$ cat src/rtl/fetch_stage.sv
// Instruction-fetch stage with IF/ID pipeline register.
// One outstanding imem request at a time; a stalled response is parked in a one-word buffer.
module fetch_stage #(
   parameter int              ADDR_W   = 32,
   parameter int              INSTR_W  = 32,
   parameter logic [ADDR_W-1:0] RESET_PC = '0,
   parameter logic [3:0]      NOP_OP   = 4'b1111
) (
   input  logic               clk,
   input  logic               rst,
   input  logic               stall,
   input  logic               redirect,
   input  logic [ADDR_W-1:0]  redirect_pc,
   output logic               imem_req,
   output logic [ADDR_W-1:0]  imem_addr,
   input  logic               imem_valid,
   input  logic [INSTR_W-1:0] imem_rdata,
   output logic               if_id_valid,
   output logic [INSTR_W-1:0] if_id_instr,
   output logic [ADDR_W-1:0]  if_id_pc,
   output logic [ADDR_W-1:0]  if_id_pc_next,
   output logic [3:0]         opCode
);

   typedef enum logic [1:0] {S_FETCH, S_WAIT, S_HOLD} state_t;

   state_t               state_q, state_d;
   logic [ADDR_W-1:0]    pc_q, pc_d;
   logic [ADDR_W-1:0]    addr_q, addr_d;
   logic                 kill_q, kill_d;
   logic [INSTR_W-1:0]   buf_instr_q, buf_instr_d;
   logic [ADDR_W-1:0]    buf_pc_q, buf_pc_d;
   logic                 v_q, v_d;
   logic [INSTR_W-1:0]   instr_q, instr_d;
   logic [ADDR_W-1:0]    ipc_q, ipc_d;
   logic [ADDR_W-1:0]    ipcn_q, ipcn_d;
   logic                 req;
   logic                 load;
   logic [INSTR_W-1:0]   ld_instr;
   logic [ADDR_W-1:0]    ld_pc;

   always_ff @(posedge clk or posedge rst) begin
      if (rst) begin
         state_q     <= S_FETCH;
         pc_q        <= RESET_PC;
         addr_q      <= RESET_PC;
         kill_q      <= 1'b0;
         buf_instr_q <= '0;
         buf_pc_q    <= '0;
         v_q         <= 1'b0;
         instr_q     <= '0;
         ipc_q       <= '0;
         ipcn_q      <= '0;
      end else begin
         state_q     <= state_d;
         pc_q        <= pc_d;
         addr_q      <= addr_d;
         kill_q      <= kill_d;
         buf_instr_q <= buf_instr_d;
         buf_pc_q    <= buf_pc_d;
         v_q         <= v_d;
         instr_q     <= instr_d;
         ipc_q       <= ipc_d;
         ipcn_q      <= ipcn_d;
      end
   end

   always_comb begin
      state_d     = state_q;
      pc_d        = pc_q;
      addr_d      = addr_q;
      kill_d      = kill_q;
      buf_instr_d = buf_instr_q;
      buf_pc_d    = buf_pc_q;
      req         = 1'b0;
      load        = 1'b0;
      ld_instr    = imem_rdata;
      ld_pc       = pc_q;

      case (state_q)
         S_FETCH: begin
            if (redirect) begin
               pc_d = redirect_pc;
            end else begin
               req     = 1'b1;
               addr_d  = pc_q;
               state_d = S_WAIT;
            end
         end
         S_WAIT: begin
            if (imem_valid) begin
               // A redirect seen earlier (kill) or now makes this word stale.
               if (kill_q || redirect) begin
                  kill_d  = 1'b0;
                  state_d = S_FETCH;
                  if (redirect) pc_d = redirect_pc;
               end else if (!stall) begin
                  load    = 1'b1;
                  pc_d    = pc_q + ADDR_W'(4);
                  state_d = S_FETCH;
               end else begin
                  buf_instr_d = imem_rdata;
                  buf_pc_d    = pc_q;
                  pc_d        = pc_q + ADDR_W'(4);
                  state_d     = S_HOLD;
               end
            end else if (redirect) begin
               kill_d = 1'b1;
               pc_d   = redirect_pc;
            end
         end
         S_HOLD: begin
            if (redirect) begin
               pc_d    = redirect_pc;
               state_d = S_FETCH;
            end else if (!stall) begin
               load     = 1'b1;
               ld_instr = buf_instr_q;
               ld_pc    = buf_pc_q;
               state_d  = S_FETCH;
            end
         end
         default: state_d = S_FETCH;
      endcase

      v_d     = v_q;
      instr_d = instr_q;
      ipc_d   = ipc_q;
      ipcn_d  = ipcn_q;
      // Redirect flushes even under stall; an unstalled cycle without a word inserts a bubble.
      if (redirect) begin
         v_d = 1'b0;
      end else if (!stall) begin
         v_d = load;
         if (load) begin
            instr_d = ld_instr;
            ipc_d   = ld_pc;
            ipcn_d  = ld_pc + ADDR_W'(4);
         end
      end
   end

   assign imem_req      = req && !rst;
   assign imem_addr     = (state_q == S_FETCH) ? pc_q : addr_q;
   assign if_id_valid   = v_q;
   assign if_id_instr   = instr_q;
   assign if_id_pc      = ipc_q;
   assign if_id_pc_next = ipcn_q;
   assign opCode        = v_q ? instr_q[INSTR_W-1 -: 4] : NOP_OP;

endmodule
$ cat config.mk
export PLATFORM = asap7
export DESIGN_NAME = fetch_stage
export DESIGN_NICKNAME = d
export VERILOG_FILES = /design/src/rtl/fetch_stage.sv
export SDC_FILE = /design/constraint.sdc
export NUM_CORES = 1
export LEC_CHECK = 0
export BUFFER_PORTS_ARGS = -buffer_cell BUFx2_ASAP7_75t_R
export CAP_MARGIN = 5
export CORE_UTILIZATION = 53
export CORNER = TC
export CTS_CLUSTER_DIAMETER = 25
export DETAILED_ROUTE_END_ITERATION = 10
export PLACE_DENSITY_LB_ADDON = 0.12
export SYNTH_ARGS = -nofsm -noshare
export SYNTH_HDL_FRONTEND = slang
export SYNTH_SLANG_ARGS = --single-unit
$ cat constraint.sdc
# times in ps, capacitances in fF
create_clock -name clk -period 1040 [get_ports clk]
set_input_delay 156 -clock clk [delete_from_list [all_inputs] [get_ports clk]]
set_output_delay 156 -clock clk [all_outputs]
set_load 10 [all_outputs]
$ cat asap7_excerpts/config.mk
# Some lines of asap7/config.mk
# The design's config.mk overrides what is set with ?=.
export DONT_USE_CELLS          = *x1p*_ASAP7* *xp*_ASAP7*
export DONT_USE_CELLS          += SDF* ICG*
export IO_PLACER_H             ?= M4
export IO_PLACER_V             ?= M5
export PLACE_DENSITY ?= 0.60
export MIN_ROUTING_LAYER       ?= M2
export MIN_CLK_ROUTING_LAYER   ?= M4
export MAX_ROUTING_LAYER       ?= M7
$ cat asap7_excerpts/tech.lef
# Some lines of asap7/lef/asap7_tech_1x_201209.lef
LAYER M1
  TYPE ROUTING ;
  DIRECTION VERTICAL ;
  PITCH 0.036 ;
  WIDTH 0.018 ;
END M1
LAYER M2
  TYPE ROUTING ;
  DIRECTION HORIZONTAL ;
  WIDTH 0.018 ;
  PITCH 0.045 0.036 ;
END M2
LAYER M3
  TYPE ROUTING ;
  DIRECTION VERTICAL ;
  PITCH 0.036 ;
  WIDTH 0.018 ;
END M3
LAYER M4
  TYPE ROUTING ;
  DIRECTION HORIZONTAL ;
  PITCH 0.048 ;
  WIDTH 0.024 ;
END M4
LAYER M5
  TYPE ROUTING ;
  DIRECTION VERTICAL ;
  PITCH 0.048 ;
  WIDTH 0.024 ;
END M5
LAYER M6
  TYPE ROUTING ;
  DIRECTION HORIZONTAL ;
  PITCH 0.064 ;
  WIDTH 0.032 ;
END M6
LAYER M7
  TYPE ROUTING ;
  DIRECTION VERTICAL ;
  PITCH 0.064 ;
  WIDTH 0.032 ;
  TYPE ROUTING ;
  DIRECTION VERTICAL ;
END M7
# Some lines of asap7/lef/asap7sc7p5t_28_R_1x_220121a.lef
SITE asap7sc7p5t
  CLASS CORE ;
  SIZE 0.054 BY 0.270 ;
END asap7sc7p5t
$ cat asap7_excerpts/setRC.tcl
# Some lines of asap7/setRC.tcl
# kohm/um and fF/um, for estimates until the routed wires are extracted.
set_layer_rc -layer M2 -resistance 4.62311E-02 -capacitance 1.84542E-01
set_layer_rc -layer M3 -resistance 3.63251E-02 -capacitance 1.53955E-01
set_layer_rc -layer M4 -resistance 2.03083E-02 -capacitance 1.89434E-01
set_layer_rc -layer M5 -resistance 1.93005E-02 -capacitance 1.71593E-01
set_layer_rc -layer M6 -resistance 1.18619E-02 -capacitance 1.76146E-01
set_layer_rc -layer M7 -resistance 1.25311E-02 -capacitance 1.47030E-01
set_wire_rc -signal -resistance 3.23151E-02 -capacitance 1.73323E-01
set_wire_rc -clock -resistance 5.13971E-02 -capacitance 1.44549E-01
$ cat asap7_excerpts/cells.lib
/* Parts of the Liberty data used for synthesis and timing (excerpt, values as in the source). It
   holds, for a selection of cell families, the type with the most instances after synthesis (run
   1). It also covers part of the worst setup path after layout (run 1). Delay tables are given for
   some arcs of that path, cut to the rows and columns near its slews and loads. Further tables are
   examples, with their first few index points only. Units and nominal conditions, the same in each
   file, are given once. Everything else is left out. */
/* asap7/lib/NLDM/asap7sc7p5t_INVBUF_RVT_TT_nldm_220122.lib.gz */
library (asap7sc7p5t_INVBUF_RVT_TT_nldm_211120) {
  delay_model : table_lookup;
  capacitive_load_unit (1,ff);
  leakage_power_unit : "1pW";
  time_unit : "1ps";
  voltage_unit : "1V";
  input_threshold_pct_fall : 50;
  input_threshold_pct_rise : 50;
  nom_temperature : 25;
  nom_voltage : 0.7;
  output_threshold_pct_fall : 50;
  output_threshold_pct_rise : 50;
  slew_lower_threshold_pct_fall : 10;
  slew_lower_threshold_pct_rise : 10;
  slew_upper_threshold_pct_fall : 90;
  slew_upper_threshold_pct_rise : 90;
  operating_conditions (PVT_0P7V_25C) {
    process : 1;
    temperature : 25;
    voltage : 0.7;
  }
  lu_table_template (delay_template_7x7_x1) {
    variable_1 : input_net_transition;
    variable_2 : total_output_net_capacitance;
  }
  cell (BUFx2_ASAP7_75t_R) {
    area : 0.0729;
    pin (Y) {
      direction : output;
      function : "A";
      timing () {
        related_pin : "A";
        timing_sense : positive_unate;
        timing_type : combinational;
        cell_rise (delay_template_7x7_x1) {
          index_1 ("10, 20");
          index_2 ("5.76, 11.52");
          values ( \
            "28.3809, 39.8884", \
            "31.5351, 43.0399" \
          );
        }
      }
    }
    pin (A) {
      direction : input;
      capacitance : 0.534279;
    }
  }
  cell (BUFx3_ASAP7_75t_R) {
    area : 0.08748;
    pin (Y) {
      direction : output;
      function : "A";
      timing () {
        related_pin : "A";
        timing_sense : positive_unate;
        timing_type : combinational;
        cell_rise (delay_template_7x7_x1) {
          index_1 ("20, 40, 80");
          index_2 ("23.04, 46.08, 92.16");
          values ( \
            "50.1283, 80.6707, 141.619", \
            "55.5787, 85.9752, 146.954", \
            "62.842, 93.3083, 154.336" \
          );
        }
      }
    }
    pin (A) {
      direction : input;
      capacitance : 0.62959;
    }
  }
}
/* asap7/lib/NLDM/asap7sc7p5t_OA_RVT_TT_nldm_211120.lib.gz */
library (asap7sc7p5t_OA_RVT_TT_nldm_211120) {
  lu_table_template (delay_template_7x7_x1) {
    variable_1 : input_net_transition;
    variable_2 : total_output_net_capacitance;
  }
  cell (OA21x2_ASAP7_75t_R) {
    area : 0.10206;
    leakage_power () {
      value : 177.822;
    }
    pin (Y) {
      direction : output;
      function : "(A1 * B) + (A2 * B)";
      timing () {
        related_pin : "A2";
        timing_sense : positive_unate;
        timing_type : combinational;
        cell_rise (delay_template_7x7_x1) {
          index_1 ("80, 160, 320");
          index_2 ("1.44, 2.88");
          values ( \
            "37.5219, 41.3087", \
            "46.9983, 50.9958", \
            "59.203, 63.6629" \
          );
        }
      }
    }
    pin (A1) {
      direction : input;
      capacitance : 0.554684;
    }
    pin (A2) {
      direction : input;
      capacitance : 0.584891;
    }
    pin (B) {
      direction : input;
      capacitance : 0.572654;
    }
  }
}
/* asap7/lib/NLDM/asap7sc7p5t_SEQ_RVT_TT_nldm_220123.lib */
library (asap7sc7p5t_SEQ_RVT_TT_nldm_220123) {
  lu_table_template (delay_template_7x7) {
    variable_1 : input_net_transition;
    variable_2 : total_output_net_capacitance;
  }
  power_lut_template (passive_power_template_7x1) {
    variable_1 : input_transition_time;
  }
  cell (DFFASRHQNx1_ASAP7_75t_R) {
    area : 0.37908;
    leakage_power () {
      value : 288.555;
    }
    pin (QN) {
      direction : output;
      function : "IQN";
      timing () {
        related_pin : "CLK";
        timing_sense : non_unate;
        timing_type : rising_edge;
        cell_fall (delay_template_7x7) {
          index_1 ("10, 20");
          index_2 ("0.72, 1.44");
          values ( \
            "54.0278, 59.8579", \
            "57.3852, 63.2169" \
          );
        }
      }
    }
    pin (CLK) {
      direction : input;
      capacitance : 0.462899;
      internal_power () {
        when : "(!D * !RESETN * !SETN * !QN)";
        rise_power (passive_power_template_7x1) {
          index_1 ("5, 10");
          values ( \
            "0.267014, 0.264108" \
          );
        }
      }
    }
    pin (D) {
      direction : input;
      capacitance : 0.561679;
    }
    pin (RESETN) {
      direction : input;
      capacitance : 0.73979;
    }
    pin (SETN) {
      direction : input;
      capacitance : 1.07945;
    }
    ff (IQN,IQNN) {
      clear : "!SETN";
      clocked_on : "CLK";
      next_state : "!D";
      preset : "!RESETN";
    }
  }
}
/* asap7/lib/NLDM/asap7sc7p5t_SIMPLE_RVT_TT_nldm_211120.lib.gz */
library (asap7sc7p5t_SIMPLE_RVT_TT_nldm_211120) {
  lu_table_template (delay_template_7x7_x1) {
    variable_1 : input_net_transition;
    variable_2 : total_output_net_capacitance;
  }
  cell (NAND2x1_ASAP7_75t_R) {
    area : 0.08748;
    leakage_power () {
      value : 91.2355;
    }
    pin (Y) {
      direction : output;
      function : "(!A) + (!B)";
      timing () {
        related_pin : "B";
        timing_sense : negative_unate;
        timing_type : combinational;
        cell_rise (delay_template_7x7_x1) {
          index_1 ("80, 160, 320");
          index_2 ("1.44, 2.88");
          values ( \
            "30.6965, 40.686", \
            "42.2914, 56.0224", \
            "58.9688, 78.0247" \
          );
        }
      }
    }
    pin (A) {
      direction : input;
      capacitance : 0.990183;
    }
    pin (B) {
      direction : input;
      capacitance : 0.990331;
    }
  }
}
* The excerpt's cells in the synthesized netlist (run 1) *
instances and area
  cell                           count  area of all instances (µm²)
  DFFASRHQNx1                    226    85.672
  NAND2x1                        188    16.446
  OA21x2                         148    15.105
  BUFx2                          102    7.436
  types not in the excerpt (32)  642    61.571
  all cells                      1306   186.230

* Worst setup path after layout (run 1), arc by arc *
Extracted parasitics: loads include the wires, and delays are computed at the effective capacitance, not at the whole load.

launch
  kind = reg-to-output
  launch clock arrival = 102.0 ps

arcs
  cell         pins       edges         input wire delay (ps)  slew at the input (ps)  fanout  load capacitance (fF)  cell delay (ps)
  DFFASRHQNx1  CLK to QN  rise to fall  0.0                    15.4                    1       0.85                   56.8
  BUFx3        A to Y     fall to fall  0.1                    22.0                    44      34.81                  54.1
  NAND2x1      B to Y     fall to rise  5.0                    94.3                    2       1.81                   35.5
  BUFx3        A to Y     rise to rise  0.1                    39.5                    56      52.81                  87.1
  OA21x2       A2 to Y    rise to rise  19.9                   182.8                   1       1.16                   47.9
  BUFx2        A to Y     rise to rise  0.2                    15.8                    1       10.42                  38.9

at the end point
  arrival = 448.7 ps
  data required time = 884.0 ps
  setup slack = 435.3 ps

==> impl_metrics.toml, run 1 <==
[run_status]
status = "completed"

[clock_tree]
ctsHoldBuffers = 0
cts_root_buf = "BUFx4"
clk_pin_slew_ps = 15
clock_latency_ps = 102
cts_resized = 0
htree_num_levels = 1
clkSinkCount = 226
cts_buffer_depth = 3
cts_made_buffers = 29
cts_setup_buffers = 0
cts_tree = "built"

[logic_synthesis]
ys_top_cells_by_count = "DFFASRHQNx1, NAND2x1, OA21x2"
synthCells = 1306
synth_top_area_cell = "DFFASRHQNx1"
synthTopCellsByArea = "DFFASRHQNx1, NAND2x1, OA21x2"
ys.warnings.count = 1
synth.yosys.seq_area_share_pct = 46.0
yosys.cell_types.count = 36
synth_seq_cells = 226
synth_async_sr_flop_share_pct = 100
ys.flop_type = "DFFASRHQNx1"
postSynthAreaPerCell_um2 = 0.143
synth.cell_area_um2 = 186
netlist.area_leader.share_pct = 46.0
yosysMostFrequentCell = "DFFASRHQNx1"

[floorplanning]
ios = 203
die_y_um = 20.7
fp.dieArea_um2 = 430
num_rows = 69
die_w_um = 20.7
core_area_um2 = 348
start_util_pct = 53.5

[worst_setup_path]
crit_path_cell_trace = "BUFx3, NAND2x1, BUFx3, OA21x2, BUFx2"
cp_top_family = "buffers and inverters"
worstPathArrival_ps = 449
required_ps = 884
crit_top_cell = "BUFx3"
path_class = "reg2out"
crit_path_end_kind = "primary output"
slowest_delay_ps = 87
critPathBufInv = 3
critPathSlowestCell = "BUFx3"
critPathLaunchType = "flop"
crit_fanout = 56

[timing]
rsz0062_at_grt = "no"
setup-violations-final = 0
fin_crit_ps = 605
finalWorstSetupSlack_ps = 435
slew_headroom_pct = 11.5
worstMarginPinSlew_ps = 283
skew_ps = 8.14
finalMaxSlewViolations = 0
final.setup.tns_ps = 0
hold_viol = 0
holdWs_ps = 57.3
finalCritPeriodShare_pct = 58.1
fmax_mhz = 1650

[job]
drv_cap = 0

[placement]
dp_slack_ps = 423
portBuffers = 202
post_dp_cell_area_um2 = 208
post-dp-hpwl_mm = 2.92
routabilityCongestion = 0.559

[pwr]
leakage_nw = 146
p_per_area_mw_per_mm2 = 6520
ir_worst_vdd_mv = 1.57
fin_total_pwr_mw = 1.41

[drt]
vias = 13909
wl_m2_mm = 1.66
ant_nets = 0
drt_iter0_markers = 440
wl_mm = 4.20
vias_per_cell = 7.60
first_pass_iters = 4
wl_m3_mm = 1.88
routed-wl-m4_um = 496
wl_per_cell_um = 2.29
drcViolationCount = 0

[cells_and_area]
drive_above_1_share_pct = 32.6
stdcell_area_um2 = 216
area_growth_pct = 15.8
n_antenna_cell = 0
nets = 1742

[grt]
grt_pass1_wl_mm = 6.49
grt_usage_pct = 11.4
grt-ovfl-total = 0
grt_pass1_vias = 12174
grt_max_degree = 102

[min_path]
hold_path.class = "reg2reg"
-- power breakdown --
group          leakage, nW  internal (mW)  total, mW  switching [mW]
clock                 9.48          0.127      0.219          0.0927
sequential            41.2          0.419      0.512          0.0927
combinational         95.0          0.232      0.675           0.443
-- sequential cells by signal (all words and copies together) (netlist names) --
register	count
kill_q	1
buf_instr_q	32
state_q	2
pc_q	32
if_id_pc	32
if_id_instr	32
if_id_valid	1
if_id_pc_next	30
buf_pc_q	32
addr_q	32
-- stage by stage --
stage,std cells,util [%]
2_1_floorplan,1531,-
3_3_place_gp,1780,59.9
3_5_place_dp,1780,59.9
4_1_cts,1830,61.9
5_1_grt,1830,61.9
6_report,1830,61.9
-- worst register-to-register path: stages (launching register included) --
cell and delay (ps):
DFFASRHQNx1 57, BUFx3 54, INVx1 93, AND5x1 96, BUFx3 68, OAI21x1 93, AO21x1 52, AO32x1 30
INVx1 9
-- cell families after synthesis --
logic type | Yosys count | share of synthesized area (%)
AND/OR/NAND/NOR | 410 | 20.3
XOR/XNOR | 15 | 1.29
other | 1 | 0.0235
AO/OA/AOI/OAI | 414 | 24.9
buffers and inverters | 240 | 7.45
flip-flops | 226 | 46.0
-- path summary, 6_finish.rpt --
path | end | cells after the start | slack, ps | startpoint
min reg2reg | if_id_instr[27]$_DFFE_PP0P_ | 1 | 57 | if_id_instr[27]$_DFFE_PP0P_
max reg2reg | pc_q[9]$_DFFE_PP0P_ | 8 | 468 | state_q[0]$_DFFE_PP0P_
min | if_id_instr[27]$_DFFE_PP0P_ | 1 | 57 | if_id_instr[27]$_DFFE_PP0P_
max | imem_addr[3] | 5 | 435 | state_q[0]$_DFFE_PP0P_
min in group asynchronous | buf_instr_q[3]$_DFFE_PP0P_ | 2 | 65 | rst
max in group asynchronous | if_id_pc_next[12]$_DFFE_PP0P_ | 3 | 809 | rst
-- cell type report --
| class | count | area (um^2) |
|---|---|---|
| Fill cell | 1908 | 133 |
| Multi-Input combinational cell | 839 | 86.6 |
| Sequential cell | 226 | 85.7 |
| Timing Repair Buffer | 217 | 16.2 |
| Tie cell | 226 | 9.89 |
| Clock buffer | 48 | 7.07 |
| Inverter | 134 | 5.93 |
| Tap cell | 138 | 4.02 |
| Clock inverter | 2 | 0.146 |
-- metal layers --
layer	track usage [%]	share of wire, %	up-vias
M4	2.65	12	158
M2	30.7	40	7733
M1	-	-	4994
M7	0	0	-
M6	0	0	0
M3	20.2	45	1024
M5	2.88	3.8	0
-- layout by cell type, fill, tap and decap left out, types with 13 or more instances in the layout --
master and count:
OR3x1 23, BUFx8 29, TIEHIx1 226, AND3x1 34, DFFASRHQNx1 226, AND2x2 39, NAND2x1 188, INVx1 133
OA211x2 46, OA21x2 148, AO32x1 13, OR2x2 18, AO21x1 70, AND4x1 30, NOR2x1 24, OR4x1 28
BUFx2 214, AOI21x1 81
No activity file was read; power rests on OpenSTA's default activity.
==> run 2: changes to the inputs <==
Settings changed: CORE_UTILIZATION 53 to 59.
Clock period 1040 ps to 626 ps, I/O delays scaled along.
==> run 2 against run 1 <==
Critical path depth is the same. Routed wire length decreased by 3.0%. Final cell count down 0.38%. Combinational power rose by 66%. Sequential power grew 67%. Register-to-register slack lost 370 ps. First-iteration DRC count fell by 1.6%. Clock power grew 54%.
==> impl_metrics.toml, run 2 (same netlist as run 1, synthesis figures left out) <==
[cells_and_area]
layout_common_cells = "DFFASRHQNx1, TIEHIx1, BUFx2"
multi_input_area_um2 = 86.6
drive_above_1_share_pct = 32.7
area_growth_pct = 15.7
nets = 1748
n_fill_cell = 1695
regArea_um2 = 85.7
n_antenna_cell = 0

[drt]
ant_nets = 0
wl_m3_mm = 1.84
routed-wl-m4_um = 546
vias = 13814
drt_iter0_markers = 433
wl_m2_mm = 1.53
first_pass_iters = 4
wl_mm = 4.07
wl_per_cell_um = 2.23
top_layer = "M5"
vias_per_cell = 7.58
drcViolationCount = 0

[grt]
grt_pass1_wl_mm = 6.36
grt_max_degree = 100
grt_pass1_vias = 12327
grt_usage_pct = 12.3
grt-ovfl-total = 0

[worst_setup_path]
r2r_start = "state_q[0]$_DFFE_PP0P_"
worstPathArrival_ps = 466
worstSetupStartpoint = "state_q[0]$_DFFE_PP0P_"
required_ps = 532
path_class = "reg2out"
critPathBufInv = 3
critPathSlowestCell = "DFFASRHQNx1"
crit_path_cell_trace = "BUFx3, NAND2x1, BUFx6f, OA21x2, BUFx2"
crit_path_end_kind = "primary output"
critPathLaunchType = "flop"
crit_fanout = 47
cp_top_family = "buffers and inverters"
slowest_delay_ps = 100

[pwr]
leakage_nw = 147
fin_total_pwr_mw = 2.31
ir_worst_vdd_mv = 2.47
intPower_mw = 1.27
p_per_area_mw_per_mm2 = 10700
p_clk_share_pct = 14.6
p_comb_share_pct = 48.4
power_frac_seq_pct = 36.9
p_sw_mw = 1.04
swShare_pct = 45.0

[timing]
final.setup.tns_ps = 0
fin_crit_ps = 559
fmax_mhz = 1790
finalCritPeriodShare_pct = 89.4
setup-violations-final = 0
finalMaxSlewViolations = 0
hold_viol = 0
holdWs_ps = 15.1
rsz0062_at_grt = "no"
skew_ps = 8.36
slew_headroom_pct = 9.78
worstMarginPinSlew_ps = 289

[clock_tree]
cts_resized = 0
cts_root_buf = "BUFx4"
ctsHoldBuffers = 0
cts_buffer_depth = 3
htree_num_levels = 1
cts_setup_buffers = 0
cts_tree = "built"
clock_latency_ps = 101
clkSinkCount = 226
cts_made_buffers = 27
clk_pin_slew_ps = 16

[placement]
portBuffers = 202
post-dp-hpwl_mm = 2.90
routabilityCongestion = 0.577

[min_path]
hp-start = "redirect_pc[0]"
hold_path.class = "in2reg"

[floorplanning]
die_y_um = 19.8
num_rows = 65
ios = 203
die_w_um = 19.8
fp.dieArea_um2 = 391
start_util_pct = 59.9
core_area_um2 = 311

[run_status]
status = "completed"

[job]
drv_cap = 0
## run 2: cell count changes in the layout (fill, tap and decap cells not counted), sizes merged
cell | previous run | this run
BUF | 265 | 266
## run 2: area by class of cell
cell class,count,share of cell area (%)
clock buffer,41,2.92
clock inverter,2,0.0676
inverter,134,2.75
multi-input combinational,839,40.2
sequential,226,39.7
tap,130,1.76
tie,226,4.59
timing repair buffer,225,7.97
## run 2: worst register-to-register path, delay by kind of cell, from the launching register on
family	cells	stage delay [ps]
buf+inv	2	120
compound gates	2	66
flops	1	100
simple gates	3	226
## run 2: per-stage QoR
step	utilization [%]	worst slack, ps	instances	instance area (um^2)
after floorplan	-	11.3	1531	196
after global routing	69.3	55.8	1823	216
final	69.3	66.5	1823	216
after global placement	67.2	107	1779	209
after CTS	69.3	72.3	1822	215
after detailed placement	67.2	103	1779	209
## run 2: layer usage
layer	vias up	global-route usage (%)
M7	-	0
M6	0	0
M5	0	3.08
M4	150	3.46
M3	1046	22.7
M2	7617	32.0
M1	5001	-
## run 2: power by group through the flow
stage / clock, mW / combinational, mW / sequential (mW)
after global placement: 0 / 1.11 / 0.856
after CTS: 0.341 / 1.12 / 0.851
after detailed placement: 0 / 1.12 / 0.860
after global routing: 0.356 / 1.16 / 0.862
final: 0.338 / 1.12 / 0.853
after floorplan: 0 / 0.948 / 0.829
## run 2: path summary, 6_finish.rpt
check	end	slack [ps]	cells past startpoint
max	imem_addr[5]	67	5
min	pc_q[0]$_DFFE_PP0P_	15	2
max reg2reg	if_id_pc_next[21]$_DFFE_PP0P_	94	7
min reg2reg	if_id_instr[19]$_DFFE_PP0P_	57	1
max in group asynchronous	if_id_pc[0]$_DFFE_PP0P_	434	4
min in group asynchronous	buf_instr_q[3]$_DFFE_PP0P_	18	3
==> run 3: changes to the inputs <==
Settings changed: PLACE_DENSITY_LB_ADDON 0.12 to 0.3.
Clock period 626 ps to 609 ps, I/O delays scaled along.
==> run 3 against run 2 <==
Total power is 4.4% higher. Routed wire length decreased by 0.27%. Combinational power is essentially flat. Clock skew shrank 1.0 ps. Hold slack worse by 11 ps.
==> impl_metrics.toml, run 3 (same netlist as run 1, synthesis figures left out) <==
[cells_and_area]
n_fill_cell = 1689
area_growth_pct = 16.0
final_cell_count_no_fill = 1822
drive_above_1_share_pct = 32.6
nets = 1742
fin_util_pct = 69.5
layout_common_cells = "DFFASRHQNx1, TIEHIx1, BUFx2"
n_antenna_cell = 0

[pwr]
ir_worst_vdd_mv = 2.63
leakage_nw = 148
fin_total_pwr_mw = 2.41
p_per_area_mw_per_mm2 = 11200

[placement]
routabilityCongestion = 0.575
place_inst = 1774
post-dp-hpwl_mm = 2.90
portBuffers = 202

[floorplanning]
die_y_um = 19.8
core_area_um2 = 311
start_util_pct = 59.9
num_rows = 65
fp.dieArea_um2 = 391
die_w_um = 19.8
ios = 203

[worst_setup_path]
crit_fanout = 57
path_class = "reg2out"
critPathLaunchType = "flop"
required_ps = 518
worstPathArrival_ps = 435
crit_path_end_kind = "primary output"

[grt]
grt-ovfl-total = 0
grt_pass1_wl_mm = 6.40
grt_max_degree = 110
grt_usage_pct = 12.3
grt_pass1_vias = 12486

[clock_tree]
cts_resized = 0
cts_setup_buffers = 0
clkSinkCount = 226
cts_tree = "built"
clock_latency_ps = 100
htree_num_levels = 1
clk_pin_slew_ps = 16
cts_buffer_depth = 3
cts_made_buffers = 27
cts_root_buf = "BUFx4"
ctsHoldBuffers = 0

[drt]
first_pass_iters = 4
wl_per_cell_um = 2.23
vias_per_cell = 7.63
drcViolationCount = 0
vias = 13901
wl_mm = 4.06
drt_iter0_markers = 444
ant_nets = 0

[timing]
hold_viol = 0
rsz0062_at_grt = "no"
slew_headroom_pct = 19.2
fmax_mhz = 1900
setup-violations-final = 0
skew_ps = 7.33
final.setup.tns_ps = 0
fin_crit_ps = 526
worstMarginPinSlew_ps = 258
finalMaxSlewViolations = 0
finalCritPeriodShare_pct = 86.4

[min_path]
hold_path.class = "in2async"

[run_status]
status = "completed"

[job]
drv_cap = 0
==> run 3: routing by layer <==
layer  track usage [%]  vias up  wire length [um]
M7                   0        -                 0
M6                   0        0                 0
M5                2.98        2               152
M4                3.01      152               594
M3                22.8     1163              1850
M2                32.4     7590              1460
M1                   -     4994                 -
==> run 3: area by class of cell <==
cell class	count	area (um^2)	area share, %
multi-input cells	839	86.6	40.1
flip-flops and latches	226	85.7	39.6
repair buffers	219	16.7	7.75
tie cells	226	9.89	4.57
clock buffers	47	7.36	3.41
inverters	134	5.93	2.75
well taps	130	3.79	1.75
clock inverters	1	0.0729	0.0337
==> run 3: final timing paths <==
kind | slack (ps) | endpoint | from | depth (start not counted)
hold / removal | 4 | if_id_instr[7]$_DFFE_PP0P_ | rst | 2
max in group asynchronous | 436 | if_id_pc[31]$_DFFE_PP0P_ | rst | 3
min in group clk | 10 | pc_q[1]$_DFFE_PP0P_ | redirect_pc[1] | 2
setup reg to reg | 142 | if_id_instr[5]$_DFFE_PP0P_ | state_q[1]$_DFFE_PP0P_ | 8
setup / recovery | 83 | imem_req | state_q[0]$_DFFE_PP0P_ | 6
hold reg to reg | 57 | if_id_instr[23]$_DFFE_PP0P_ | if_id_instr[23]$_DFFE_PP0P_ | 1
==> run 3: where the power goes <==
part,switching (mW),internal [mW]
sequential,0.159,0.715
combinational,0.758,0.396
clock,0.155,0.228
total,1.07,1.34
==> run 3: per-stage QoR <==
stage	area, um^2	hold slack, ps	worst slack [ps]
6_report	216	4.10	82.8
5_1_grt	216	0.980	63.8
4_1_cts	216	6.09	80.2
3_5_place_dp	209	58.1	110
3_3_place_gp	209	57.7	114
2_1_floorplan	196	55.7	123
==> run 3: critical path, stage by stage (launching register included) <==
cell and delay (ps):
DFFASRHQNx1 61, BUFx3 58, NAND2x1 30, BUFx6f 47
NOR2x1 57, AND2x2 36, BUFx2 35
